**src/rtl/add32_share_ctrl.sv**
```systemverilog
// add32_share_ctrl: round-robin share of one add32 datapath, 32-bit ops in one pass, 64-bit ops in two.
// Optional subtract support is enabled by defining ADD32_SHARE_SUB_EN.
module add32_share_ctrl #(
  parameter  int NREQ = 4,
  localparam int IDW  = $clog2(NREQ)
) (
  input  logic              m_clock,
  input  logic              p_reset,
  input  logic [NREQ-1:0]   req_valid,
  output logic [NREQ-1:0]   req_ready,
  input  logic [NREQ-1:0]   req_wide,
  input  logic [32*NREQ-1:0] req_a,
  input  logic [32*NREQ-1:0] req_b,
  input  logic [32*NREQ-1:0] req_ah,
  input  logic [32*NREQ-1:0] req_bh,
  input  logic [NREQ-1:0]   req_cin,
`ifdef ADD32_SHARE_SUB_EN
  input  logic [NREQ-1:0]   req_sub,
`endif
  output logic              add_en,
  output logic [31:0]       add_a,
  output logic [31:0]       add_b,
  output logic              add_cin,
  input  logic [31:0]       add_sum,
  input  logic              add_cout,
  input  logic              add_ov,
  output logic              rsp_valid,
  input  logic              rsp_ready,
  output logic [IDW-1:0]    rsp_id,
  output logic [63:0]       rsp_sum,
  output logic              rsp_cout,
  output logic              rsp_ov
);
  typedef enum logic [1:0] {IDLE, LO, HI, RSP} state_t;
  state_t state_q;
  logic [IDW-1:0] last_q, gnt, idx;
  logic gnt_any, wide_q;
  logic [NREQ-1:0] sub_v;
  logic [31:0] ah_q, bh_q, add_a_q, add_b_q;
  logic add_en_q, add_cin_q, rsp_valid_q, rsp_cout_q, rsp_ov_q;
  logic [IDW-1:0] rsp_id_q;
  logic [63:0] rsp_sum_q;
`ifdef ADD32_SHARE_SUB_EN
  assign sub_v = req_sub;
`else
  assign sub_v = '0;
`endif
  always_comb begin
    gnt = '0;
    gnt_any = 1'b0;
    idx = '0;
    for (int k = NREQ - 1; k >= 0; k--) begin
      idx = IDW'((int'(last_q) + 1 + k) % NREQ);
      if (req_valid[idx]) begin
        gnt = idx;
        gnt_any = 1'b1;
      end
    end
  end
  assign req_ready = (state_q == IDLE && gnt_any) ? NREQ'(1) << gnt : '0;
  assign add_en    = add_en_q;
  assign add_a     = add_a_q;
  assign add_b     = add_b_q;
  assign add_cin   = add_cin_q;
  assign rsp_valid = rsp_valid_q;
  assign rsp_id    = rsp_id_q;
  assign rsp_sum   = rsp_sum_q;
  assign rsp_cout  = rsp_cout_q;
  assign rsp_ov    = rsp_ov_q;
  // Adder port values are registered one state ahead so they are valid for the whole LO/HI cycle.
  always_ff @(posedge m_clock) begin
    if (!p_reset) begin
      state_q     <= IDLE;
      last_q      <= IDW'(NREQ - 1);
      wide_q      <= 1'b0;
      ah_q        <= '0;
      bh_q        <= '0;
      add_en_q    <= 1'b0;
      add_a_q     <= '0;
      add_b_q     <= '0;
      add_cin_q   <= 1'b0;
      rsp_valid_q <= 1'b0;
      rsp_id_q    <= '0;
      rsp_sum_q   <= '0;
      rsp_cout_q  <= 1'b0;
      rsp_ov_q    <= 1'b0;
    end else begin
      case (state_q)
        IDLE: if (gnt_any) begin
          state_q   <= LO;
          last_q    <= gnt;
          rsp_id_q  <= gnt;
          wide_q    <= req_wide[gnt];
          ah_q      <= req_ah[32*int'(gnt) +: 32];
          bh_q      <= req_bh[32*int'(gnt) +: 32] ^ {32{sub_v[gnt]}};
          add_en_q  <= 1'b1;
          add_a_q   <= req_a[32*int'(gnt) +: 32];
          add_b_q   <= req_b[32*int'(gnt) +: 32] ^ {32{sub_v[gnt]}};
          add_cin_q <= sub_v[gnt] | req_cin[gnt];
        end
        LO: begin
          rsp_sum_q  <= {32'h0, add_sum};
          rsp_cout_q <= add_cout;
          rsp_ov_q   <= add_ov;
          state_q    <= wide_q ? HI : RSP;
          rsp_valid_q <= !wide_q;
          add_en_q   <= wide_q;
          add_a_q    <= wide_q ? ah_q : '0;
          add_b_q    <= wide_q ? bh_q : '0;
          add_cin_q  <= wide_q & add_cout;
        end
        HI: begin
          rsp_sum_q[63:32] <= add_sum;
          rsp_cout_q  <= add_cout;
          rsp_ov_q    <= add_ov;
          state_q     <= RSP;
          rsp_valid_q <= 1'b1;
          add_en_q    <= 1'b0;
          add_a_q     <= '0;
          add_b_q     <= '0;
          add_cin_q   <= 1'b0;
        end
        RSP: if (rsp_ready) begin
          state_q     <= IDLE;
          rsp_valid_q <= 1'b0;
        end
        default: state_q <= IDLE;
      endcase
    end
  end
endmodule

```
**config.mk**
```make
export PLATFORM = asap7
export DESIGN_NAME = add32_share_ctrl
export DESIGN_NICKNAME = d
export VERILOG_FILES = /design/src/rtl/add32_share_ctrl.sv
export SDC_FILE = /design/constraint.sdc
export NUM_CORES = 1
export LEC_CHECK = 0
export ABC_AREA = 0
export ABC_CLOCK_PERIOD_IN_PS = 790
export BUFFER_PORTS_ARGS = -buffer_cell BUFx3_ASAP7_75t_R
export CAP_MARGIN = 0
export CORE_MARGIN = 1.5
export CORE_UTILIZATION = 49
export CORNER = BC
export CTS_BUF_LIST = BUFx4_ASAP7_75t_R BUFx8_ASAP7_75t_R
export DETAILED_ROUTE_END_ITERATION = 8
export GPL_TIMING_DRIVEN = 0
export PLACE_DENSITY = 0.82
export SETUP_SLACK_MARGIN = 50.0
export SLEW_MARGIN = 15
export SYNTH_ARGS = -nofsm -noshare
export SYNTH_HDL_FRONTEND = slang
export SYNTH_SLANG_ARGS = --single-unit
```
**constraint.sdc**
```tcl
# times in ps, capacitances in fF
create_clock -name m_clock -period 790 [get_ports m_clock]
set_input_delay 197.5 -clock m_clock [delete_from_list [all_inputs] [get_ports m_clock]]
set_output_delay 197.5 -clock m_clock [all_outputs]
set_load 2 [all_outputs]
```
; Word level (Yosys, flattened, before mapping)
; Cells that the tools add are included.
[totals]
register_bits = 204
in_bits = 561
out_inout_bits = 139
word_cells = 89
[classes]
addsub = 4
n_lt_le_gt_ge = 5
n_eq_ne = 5
n_shift = 5
n_mux = 40
bitwise = 4
n_reduce_logical = 11
[ops]
columns = op, n
row1 = $shiftx A128 B8 Y32, 4
row2 = $pmux W32 S3, 2
row3 = $mux W32, 4
row4 = $pmux W32 S2, 1
row5 = $xor A32 B32 Y32, 2
row6 = $lt A2 B3 Y1 const B, 5
row7 = $mux W1, 15
row8 = $bmux W1 S2, 7
row9 = $mux W2, 6
row10 = $pmux W1 S3, 3
row11 = $pmux W2 S4, 1
row12 = $reduce_and A2 Y1, 4
row13 = $reduce_bool A3 Y1, 2
row14 = $add A2 B1 Y2 const B, 2
row15 = $add A2 B2 Y2 const B, 2
row16 = $eq A2 B2 Y1 const B, 2
row17 = $mux W4, 1
row18 = $ne A2 B2 Y1 const B, 2
row19 = $shl A1 B2 Y4 const A, 1
row20 = $eq A2 B1 Y1 const B, 1
row21 = $logic_not A2 Y1, 1
row22 = $reduce_bool A2 Y1, 1
row23 = $reduce_or A2 Y1, 1
row24 = $and A1 B1 Y1, 1
row25 = other kinds (3), 3

; Longest topological paths before layout
; Gate-level depths: netlist of the first run.
[depth]
word_depth = 13
mapped_depth = 8
mapped_depth_nobuf = 5

; Worst setup path after synthesis of the first run
; OpenSTA, ideal clock, no wires.
[synth_timing]
kind = input -> output
startpoint = in req_valid[1]
endpoint = out req_ready[1]
arrival_time_ps = 355.3
required_ps = 592.5
slack_ps = 237.2
path_stages = 6
path_buffers = 3
cell_sequence = BUFx4f -> AOI211x1 -> OAI21x1 -> BUFx6f -> BUFx2 -> AND3x1
[synth_via]
elab_chain_cells = 8
elab_cells_between_ends = 19
cone_classes = shift: 1 / mux: 17 / reduce/logical: 1
[synth_rtl]
columns = element, line
row1 = start: declaration, 9  ; input logic [NREQ-1:0] req_valid,
row2 = $bmux W1 S2, 54  ; if (req_valid[idx]) begin
row3 = $mux W1 (not written as such), 54
row4 = $mux W2 or $mux W1 (tied branches) (4 in series), 54
row5 = $shl A1 B2 Y4 or $logic_and A1 B1 Y1 (tied branches), 60  ; assign req_ready = (state_q == IDLE && gnt_any) ? NREQ'(1) << gnt : '0;
row6 = $mux W4 (*), 60
row7 = end: declaration, 10  ; output logic [NREQ-1:0] req_ready,
; Mark *: on every way between the ends. The rest lies on a longest branch, timed or not. The select of a mux whose other input is x is not followed.

; Worst setup path in the final report of the first run
[layout_timing]
startpoint = in req_valid[0]
endpoint = out req_ready[1]
; The elaborated chain is that of the path after synthesis.

==> impl_results.md, run 1 <==
* Status: complete, no violations
* TritonCTS clock tree: built
* Net switching component of the power at 0.662 mW
* Fin util at 65.1%
* Kind of launch point of the worst setup path: input port
* Setup Skew at 3.97 ps
* Sequential power share at 27.7%
* Post-route clock period utilization at 79.6%
* Ratio of total power to cell area at 6320 mW/mm^2
* 1st-pass router iterations at 4
* Vias after detailed routing at 23.4k
* Post-route standard cell area excluding fillers at 309 um^2
* Endpoint type of the worst setup path: output pin
* Starting density of the core at 49.9%
* Count of maximum capacitance violations at 0
* Ys Warns at 1
* Async set-reset flop share out of synthesis at 0%
* Placeable core area at 474 um^2
* Switching part of the total at 33.9%
* HPWL reported at the end of detailed placement at 7780 um
* DRC violation count after routing at 0
* DRT iter0 DRCs at 598
* Clock power frac at 18.5%
* Worst relative slew slack at 63.0%
* Leading post-synthesis cells by cell area: DFFHQNx1_ASAP7_75t_R (25%), AND2x2_ASAP7_75t_R (17%), OA21x2_ASAP7_75t_R (14%)
* Measured slew at the worst slew-check pin at 119 ps
* Most common cell after layout, fill and taps aside: BUFx3_ASAP7_75t_R
* Final-layout setup total negative slack at 0 ps
* Part of the Yosys area used for sequential elements at 25.2%
* # port buffers at 696
* Clock Tree Buf Depth at 3
* Share of layout cells above drive strength 1 at 71.4%
* Number of pins exceeding their max-slew limit in the final report at 0
* Crit Path Class: input port to output pin
* Area grow syn2layout at 30.6%
* PnR worst setup slack at 161 ps
* Global-route congestion overflow total at 0
* Int Power at 1.29 mW
* Setup repair after global routing missed its margin: false
* Pre-CTS setup slack at 165 ps
* Number of hold violations in the final report at 0
* # nets final at 3,326
* Setup Buffers After CTS at 0
* Synth Cell Area at 236 um^2
* Peak Freq at 1590 MHz
* Number of sinks driven by the clock tree at 204
* Minimum clock period at 629 ps
* Hold Path Class: register to register
* Number of synthesized register bits at 204
* Synthesized instance count at 2,042
* Inserted Clock Buffers at 25
* Distinct cells, synth at 26
* Vias per cell at 7.96
* Hold-fix buffer count after cts at 0
* Final-layout fill cell count at 2,565
* Synth Net Count at 2,603
* WL final at 9300 um
* Floorplan die height at 25.0 um
* Total cell area at the placement stage at 302 um^2
* CTS resizes at 0
* Largest area contributor in the netlist: DFFHQNx1_ASAP7_75t_R
* Largest fanout of any net on the critical path at 10
* CTS H-tree lvls at 1
* Cell total after placement at 2,898
* Mean instance size in the synthesized netlist at 0.116 um^2
* Number of antenna diodes at 0
* Logic gate share of total power at 53.8%
* Skew-Pair Late Insertion Delay at 63 ps
* FP Rows at 80
* Number of top-level pins at 700
* Tot Pwr at 1.95 mW
* Max rail drop VDD at 0.00322 V
* Yosys top cell area share at 25.2%
* Endpoint required time on the critical path at 593 ps
* Hold Worst Slack at 41.6 ps
* Post-CTS clock slew at the launch and capture registers of the worst setup and hold paths at 12 ps
* Static power due to leakage at 214 nW
* Average wire per cell in the routed design at 3.16 um
* Final setup vio count at 0
* Clock root buffer: BUFx8_ASAP7_75t_R
* Arrival time at the worst endpoint at 431 ps
* Prevailing post-synth register cell: DFFHQNx1_ASAP7_75t_R
* Final instance count without filler cells at 2,943
* Pin count of the biggest net entering global routing at 14
* Highest-count cells in the layout ignoring fill and taps: BUFx3_ASAP7_75t_R (705), AND2x2_ASAP7_75t_R (465), OA21x2_ASAP7_75t_R (328)
* Post-detailed-route count of antenna-violating nets at 0
* Die Outline Area at 623 um^2
* Global-route wire length before repair at 13,000 um
* Global-route total usage across every layer at 17.1%
* Final weighted congestion of routability-driven global placement at 0.638
* Die extent in x at 25.0 um
* Vias in the first global route at 21.7k
[cells by family (layout without fill, tap and decap cells)]
group	after synthesis	after routing	share of synthesized area, %
compound gates	842	842	42.8
simple gates	579	579	21.4
buf+inv	415	1156	10.4
flops	204	204	25.2
xor+xnor	2	2	0.136
[worst max-delay path: stages]
cell and delay, ps:
BUFx3_ASAP7_75t_R 13, INVx1_ASAP7_75t_R 11, AOI211x1_ASAP7_75t_R 56, OAI21x1_ASAP7_75t_R 57
BUFx6f_ASAP7_75t_R 28, BUFx2_ASAP7_75t_R 26, AND3x1_ASAP7_75t_R 22, BUFx3_ASAP7_75t_R 14
[registers in the layout, indices dropped and copies added, names as in the netlist]
name / count
rsp_sum: 64
rsp_cout: 1
bh_q: 32
add_en: 1
add_a: 32
last_q: 2
rsp_valid: 1
rsp_ov: 1
ah_q: 32
wide_q: 1
add_b: 32
add_cin: 1
state_q: 2
rsp_id: 2
[path summary, 6_finish.rpt]
kind / startpoint / to / slack [ps] / depth (start not counted)
worst min register to register: rsp_id[0] / rsp_id[0] / 42 / 1
worst max register to register: last_q[1] / add_a[1] / 507 / 7
worst min-delay path: rsp_id[0] / rsp_id[0] / 42 / 1
worst max-delay path: req_valid[0] / req_ready[1] / 161 / 8
[cell type report]
cell class / count / area, um^2 / share of cell area (%)
inverter: 207 / 9.05 / 2.93
clock inverter: 3 / 0.233 / 0.0756
tap: 160 / 4.67 / 1.51
sequential: 204 / 59.5 / 19.3
timing repair buffer: 696 / 60.9 / 19.7
multi-input combinational: 1423 / 152 / 49.3
buffer: 208 / 15.5 / 5.03
clock buffer: 42 / 6.55 / 2.12
[routing by layer]
metal | wire, um | share of wire (%) | vias up | GRT usage (%)
M1 | - | - | 8591 | -
M2 | 2930 | 31 | 12100 | 34.9
M3 | 3940 | 42 | 2193 | 31.5
M4 | 1510 | 16 | 547 | 9.16
M5 | 929 | 10 | 8 | 9.36
M6 | 0 | 0 | 2 | 0
M7 | 0 | 0 | - | 0
[power groups by stage]
stage	Combinational [mW]	Sequential [mW]	Clock (mW)
6_report	1.05	0.541	0.360
5_1_grt	1.08	0.544	0.374
4_1_cts	1.04	0.541	0.359
3_5_place_dp	1.04	0.553	0
3_3_place_gp	1.03	0.553	0
2_1_floorplan	0.764	0.551	0
[cells in the mapped netlist (all sizes together), types with 2 or more instances]
library cell and number:
AO21 141, AOI211 4, OAI21 2, OR3 3
AND2 465, BUF 208, OA31 65, INV 207
AND3 70, AOI21 3, OR2 5, NOR2 3
OA211 137, OA21 328, AO222 35, DFFHQN 204
AO22 60, AO221 65, NAND2 33
(Power assumes the default switching activity.)
==> run 2, diff against run 1 <==
--- a/config.mk
+++ b/config.mk
@@ -5,8 +5,8 @@
 export SDC_FILE = /design/constraint.sdc
 export NUM_CORES = 1
 export LEC_CHECK = 0
-export ABC_AREA = 0
-export ABC_CLOCK_PERIOD_IN_PS = 790
+export ABC_AREA = 1
+export ABC_CLOCK_PERIOD_IN_PS = 590
 export BUFFER_PORTS_ARGS = -buffer_cell BUFx3_ASAP7_75t_R
 export CAP_MARGIN = 0
 export CORE_MARGIN = 1.5
==> constraint.sdc (replaced) <==
# times in ps, capacitances in fF
create_clock -name m_clock -period 590 [get_ports m_clock]
set_input_delay 147.5 -clock m_clock [delete_from_list [all_inputs] [get_ports m_clock]]
set_output_delay 147.5 -clock m_clock [all_outputs]
set_load 2 [all_outputs]
==> impl_results.md, run 2 <==
* Status: complete, no violations
* Arrival time at the worst endpoint at 383 ps
* Endpoint required time on the critical path at 443 ps
* Max rail drop VDD at 0.00758 V
* CTS H-tree lvls at 1
* Number of sinks driven by the clock tree at 204
* Number of synthesized register bits at 204
* Max FFs per register at 64
* Peak Freq at 1890 MHz
* Placeable core area at 457 um^2
* Floorplan die height at 24.5 um
* Post-detailed-route count of antenna-violating nets at 0
* Post-route standard cell area excluding fillers at 298 um^2
* Synth Net Count at 2,480
* Prevailing post-synth register cell: DFFHQNx1_ASAP7_75t_R
* Die Outline Area at 598 um^2
* Cell count of the worst hold path at 2
* Setup Skew at 4.66 ps
* Synthesized instance count at 1,919
* Master of the slowest instance on the critical path: BUFx4f_ASAP7_75t_R
* Final setup vio count at 0
* Area grow syn2layout at 31.9%
* Fin util at 65.1%
* Vias after detailed routing at 21.8k
* Setup repair after global routing missed its margin: false
* Most frequent cell after synthesis: AOI21x1_ASAP7_75t_R
* Number of pins exceeding their max-slew limit in the final report at 0
* Inserted Clock Buffers at 25
* Ratio of total power to cell area at 18,000 mW/mm^2
* Total cell area at the placement stage at 291 um^2
* Share of layout cells above drive strength 1 at 46.8%
* Global-route congestion overflow total at 0
* PnR worst setup slack at 59.9 ps
* Largest fanout of any net on the critical path at 10
* CP peak stage delay at 23 ps
* Clock root buffer: BUFx8_ASAP7_75t_R
* Average wire per cell in the routed design at 3.14 um
* Critical path origin: req_valid[2]
* Count of maximum capacitance violations at 0
* Post-CTS clock slew at the launch and capture registers of the worst setup and hold paths at 12 ps
* Leading post-synthesis cells by cell area: DFFHQNx1_ASAP7_75t_R (26%), AOI21x1_ASAP7_75t_R (20%), OAI21x1_ASAP7_75t_R (20%)
* Post-route clock period utilization at 89.8%
* Die extent in x at 24.5 um
* Global-route total usage across every layer at 17.0%
* DRT iter0 DRCs at 277
* Clock Tree Buf Depth at 3
* Async set-reset flop share out of synthesis at 0%
* Hold Path Class: register to register
* Minimum clock period at 530 ps
* Ys Warns at 1
* WL final at 8850 um
* Hold-fix buffer count after cts at 0
* Number of antenna diodes at 0
* Vias in the first global route at 20.3k
* 1st-pass router iterations at 4
* Static power due to leakage at 181 nW
* # nets final at 3,206
* Pin count of the biggest net entering global routing at 13
* Skew-Pair Late Insertion Delay at 64 ps
* Measured slew at the worst slew-check pin at 68.0 ps
* Cell depth of the worst flop-to-flop path at 12
* Distinct cells, synth at 22
* Final-layout setup total negative slack at 0 ps
* Yosys top cell area share at 26.4%
* Vias per cell at 7.72
* Worst relative slew slack at 78.8%
* Part of the Yosys area used for sequential elements at 26.4%
* Global-route wire length before repair at 12,400 um
* TritonCTS clock tree: built
* End point of the critical path: req_ready[0]
* Crit Path Class: input port to output pin
* Minimum setup slack among reg-to-reg paths at 277 ps
* Number of top-level pins at 700
* Cell breakdown of the critical path: BUFx3, INVx1, NAND2x1, NAND2x1, NOR2x1, NOR2x1, NAND2x1, AOI21x1, NOR2x1, INVx1, BUFx3, BUFx6f, BUFx4f, NOR2x1, BUFx3
* DRC violation count after routing at 0
* Kind of launch point of the worst setup path: input port
* Start of the worst register-to-register path: last_q[0]
* Largest area contributor in the netlist: DFFHQNx1_ASAP7_75t_R
* Starting density of the core at 49.4%
* Hold Worst Slack at 45.4 ps
* Highest-count cells in the layout ignoring fill and taps: BUFx3_ASAP7_75t_R (714), AOI21x1_ASAP7_75t_R (396), OAI21x1_ASAP7_75t_R (394)
* Most Frequent Cell on Critical Path: NOR2x1_ASAP7_75t_R
* Endpoint of the worst register-to-register path: bh_q[26]
* Most common cell after layout, fill and taps aside: BUFx3_ASAP7_75t_R
* HPWL reported at the end of detailed placement at 7560 um
* List of most frequent post-synthesis cells: AOI21x1_ASAP7_75t_R (396), OAI21x1_ASAP7_75t_R (394), INVx1_ASAP7_75t_R (219), DFFHQNx1_ASAP7_75t_R (204), OA21x2_ASAP7_75t_R (202)
* Number of hold violations in the final report at 0
* FP Rows at 79
* Final weighted congestion of routability-driven global placement at 0.641
* Synth Cell Area at 226 um^2
* Endpoint type of the worst setup path: output pin
* Pre-CTS setup slack at 60.3 ps
* # port buffers at 699
* Mean instance size in the synthesized netlist at 0.118 um^2
-- run 2: worst min-delay path by stage --
stage	from	to	slack [ps]
final	bh_q[6]	bh_q[6]	45
after global routing	bh_q[6]	bh_q[6]	47
after CTS	bh_q[6]	bh_q[6]	45
after detailed placement	bh_q[6]	bh_q[6]	45
after global placement	ah_q[12]	ah_q[12]	45
after floorplan	ah_q[1]	ah_q[1]	44
-- run 2: cell families after synthesis --
group | Yosys count | synth area share, %
AOI/OAI and AO/OA | 1126 | 55.8
xor gates and xnor gates | 2 | 0.142
buffers and inverters | 408 | 10.7
DFF | 204 | 26.4
and+or+nand+nor | 179 | 6.96
-- run 2: layout make-up --
| cell class | count | area [um^2] |
|---|---|---|
| fill | 2470 | 159 |
| inverter | 222 | 9.75 |
| tap | 158 | 4.61 |
| clock inverter | 9 | 0.554 |
| multi-input combinational | 1307 | 142 |
| clock buffer | 35 | 5.76 |
| sequential | 204 | 59.5 |
| timing repair buffer | 699 | 61.1 |
| buffer | 186 | 14.5 |
-- run 2: worst max-delay path: cells and delay by family --
kind,cells,cell delay [ps]
simple gates,7,89
compound gates,1,20
buf+inv,7,116
-- run 2: power by group --
part           leakage, nW  internal, mW  switching (mW)  total [mW]
logic                  143          1.53            2.46        3.99
clock network         5.27         0.253           0.198       0.451
registers             33.0         0.824          0.0864       0.910
-- run 2: routing by layer --
layer  track usage [%]  vias up  wire [um]
M1                   -     7979          -
M2                35.5    11400       2770
M3                31.6     1862       3750
M4                8.89      551       1500
M5                8.31        2        833
M6                   0        0          2
M7                   0        -          0
-- run 2: per-stage QoR --
step | std cells | total power, mW
final | 2820 | 5.35
after floorplan | 1919 | 4.12
after detailed placement | 2776 | 4.89
after global routing | 2820 | 5.52
after CTS | 2820 | 5.33
after global placement | 2776 | 4.84
-- run 2: timing repair --
action                     CTS  global route
gates resized for setup      0             2
setup endpoints to repair    0             2
setup buffers                0             0
==> run 3, diff against run 2 <==
--- a/config.mk
+++ b/config.mk
@@ -9,7 +9,7 @@
 export ABC_CLOCK_PERIOD_IN_PS = 590
 export BUFFER_PORTS_ARGS = -buffer_cell BUFx3_ASAP7_75t_R
 export CAP_MARGIN = 0
-export CORE_MARGIN = 1.5
+export CORE_MARGIN = 1.2
 export CORE_UTILIZATION = 49
 export CORNER = BC
 export CTS_BUF_LIST = BUFx4_ASAP7_75t_R BUFx8_ASAP7_75t_R
==> impl_results.md, run 3 (synthesis results as in run 2) <==
* Global-route total usage across every layer at 17.5%
* # port buffers at 699
* Uppermost routed layer: M6
* Vias after detailed routing at 21.7k
* Skew-Pair Late Insertion Delay at 63 ps
* Final setup vio count at 0
* Critical path origin: req_valid[2]
* Hold-fix buffer count after cts at 0
* HPWL reported at the end of detailed placement at 7290 um
* Largest fanout of any net on the critical path at 10
* Master of the slowest instance on the critical path: BUFx3_ASAP7_75t_R
* Average wire per cell in the routed design at 3.06 um
* Detailed-routed wire length on M3 at 3590 um
* Placeable core area at 450 um^2
* Measured slew at the worst slew-check pin at 69.6 ps
* Post-route clock period utilization at 90.2%
* Number of hold violations in the final report at 0
* Area grow syn2layout at 32.1%
* Die extent in x at 23.9 um
* Number of top-level pins at 700
* Status: complete, no violations
* TritonCTS clock tree: built
* Clock root buffer: BUFx8_ASAP7_75t_R
* Endpoint required time on the critical path at 443 ps
* Peak Freq at 1880 MHz
* Starting density of the core at 50.1%
* WL final at 8630 um
* Final weighted congestion of routability-driven global placement at 0.655
* Tot Pwr at 5.37 mW
* Sum of routed wire segments on M2 at 2780 um
* Minimum setup slack among reg-to-reg paths at 279 ps
* Global-route wire length before repair at 12,200 um
* DRC violation count after routing at 0
* Setup repair after global routing missed its margin: false
* Cell breakdown of the critical path: BUFx3, INVx1, NAND2x1, NAND2x1, AND2x2, INVx2, OAI21x1, NOR2x2, NOR2x1, INVx1, BUFx3, BUFx6f, BUFx4f, NOR2x1, BUFx3
* Endpoint of the worst register-to-register path: add_b[17]
* Setup Skew at 3.86 ps
* Static power due to leakage at 181 nW
* Vias in the first global route at 19.9k
* Number of antenna diodes at 0
* Endpoint type of the worst setup path: output pin
* Ratio of total power to cell area at 18,000 mW/mm^2
* Start of the worst register-to-register path: last_q[0]
* Endpoint of the worst hold-timing path: ah_q[16]
* Most common cell after layout, fill and taps aside: BUFx3_ASAP7_75t_R
* CP peak stage delay at 24 ps
* Cell depth of the worst flop-to-flop path at 13
* Max rail drop VDD at 0.00779 V
* Number of sinks driven by the clock tree at 204
* Post-detailed-route count of antenna-violating nets at 0
* Die Outline Area at 569 um^2
* Highest-count cells in the layout ignoring fill and taps: BUFx3_ASAP7_75t_R (715), AOI21x1_ASAP7_75t_R (396), OAI21x1_ASAP7_75t_R (394)
* Crit Path Class: input port to output pin
* Pin count of the biggest net entering global routing at 13
* Vias per cell at 7.71
* Fin util at 66.2%
* Post-CTS clock slew at the launch and capture registers of the worst setup and hold paths at 12 ps
* Final-layout setup total negative slack at 0 ps
* Share of layout cells above drive strength 1 at 46.9%
* Final-layout fill cell count at 2,397
* Floorplan die height at 23.9 um
* Global-route congestion overflow total at 0
* CTS H-tree lvls at 1
* Hold Worst Slack at 45.6 ps
* Inserted Clock Buffers at 25
* Max FFs per register at 64
* Cell count of the worst hold path at 2
* Count of maximum capacitance violations at 0
* 1st-pass router iterations at 4
* Cell total after placement at 2,774
* Arrival time at the worst endpoint at 385 ps
* Worst relative slew slack at 78.3%
* Worst hold path startpoint: ah_q[16]
* Number of pins exceeding their max-slew limit in the final report at 0
* Kind of launch point of the worst setup path: input port
* Minimum clock period at 532 ps
* FP Rows at 78
* # nets final at 3,207
* Final instance count without filler cells at 2,820
* DRT iter0 DRCs at 322
* Clock Tree Buf Depth at 3
* Hold Path Class: register to register
* Most Frequent Cell on Critical Path: BUFx3_ASAP7_75t_R
* M4 WL at 1430 um
[run 3: cell types whose count changed in the layout (fill, tap and decap cells not counted), sizes merged]
cell / previous run / this run
BUF: 920 / 924
INV: 231 / 229
[run 3: worst max-delay path by stage]
stage | cells after the start | slack, ps | endpoint
after CTS | 14 | 55 | req_ready[3]
after detailed placement | 14 | 56 | req_ready[3]
after global routing | 15 | 52 | req_ready[0]
final | 15 | 58 | req_ready[0]
after global placement | 14 | 59 | req_ready[3]
after floorplan | 13 | 115 | req_ready[0]
[run 3: where the power goes]
part	switching (mW)	leakage, nW	internal (mW)
sequential	0.0867	33.0	0.824
clock	0.203	5.57	0.271
combinational	2.45	143	1.53
total	2.74	181	2.63
[run 3: critical path: cells and delay by family]
family	cells	cell delay (ps)
AOI/OAI and AO/OA	1	15
buffers and inverters	8	124
and+or+nand+nor	6	87
[run 3: layer usage]
metal	GRT usage, %	vias to the layer above
M7	0	-
M6	0	0
M5	8.66	4
M4	9.32	567
M3	31.6	1978
M2	37.2	11200
M1	-	7982
[run 3: through the flow]
step,instance area [um^2],setup slack [ps]
6_report,298,57.5
4_1_cts,298,55.4
3_3_place_gp,291,58.6
5_1_grt,298,52.1
2_1_floorplan,226,115
3_5_place_dp,291,56.2
[run 3: final cells by class]
cell class              instances  area (um^2)  share of cell area, %
multi-input cells            1307          142                   47.6
repair buffers                700         61.2                   20.5
flip-flops and latches        204         59.5                   20.0
plain buffers                 186         14.5                   4.88
inverters                     222         9.75                   3.27
clock buffers                  38         6.21                   2.08
well taps                     156         4.55                   1.53
clock inverters                 7        0.423                  0.142
[run 3: timing repair]
item	CTS	global route
endpoints found under the hold margin	0	0
gates resized for setup	0	2
setup buffers	0	1
setup endpoints to repair	0	2
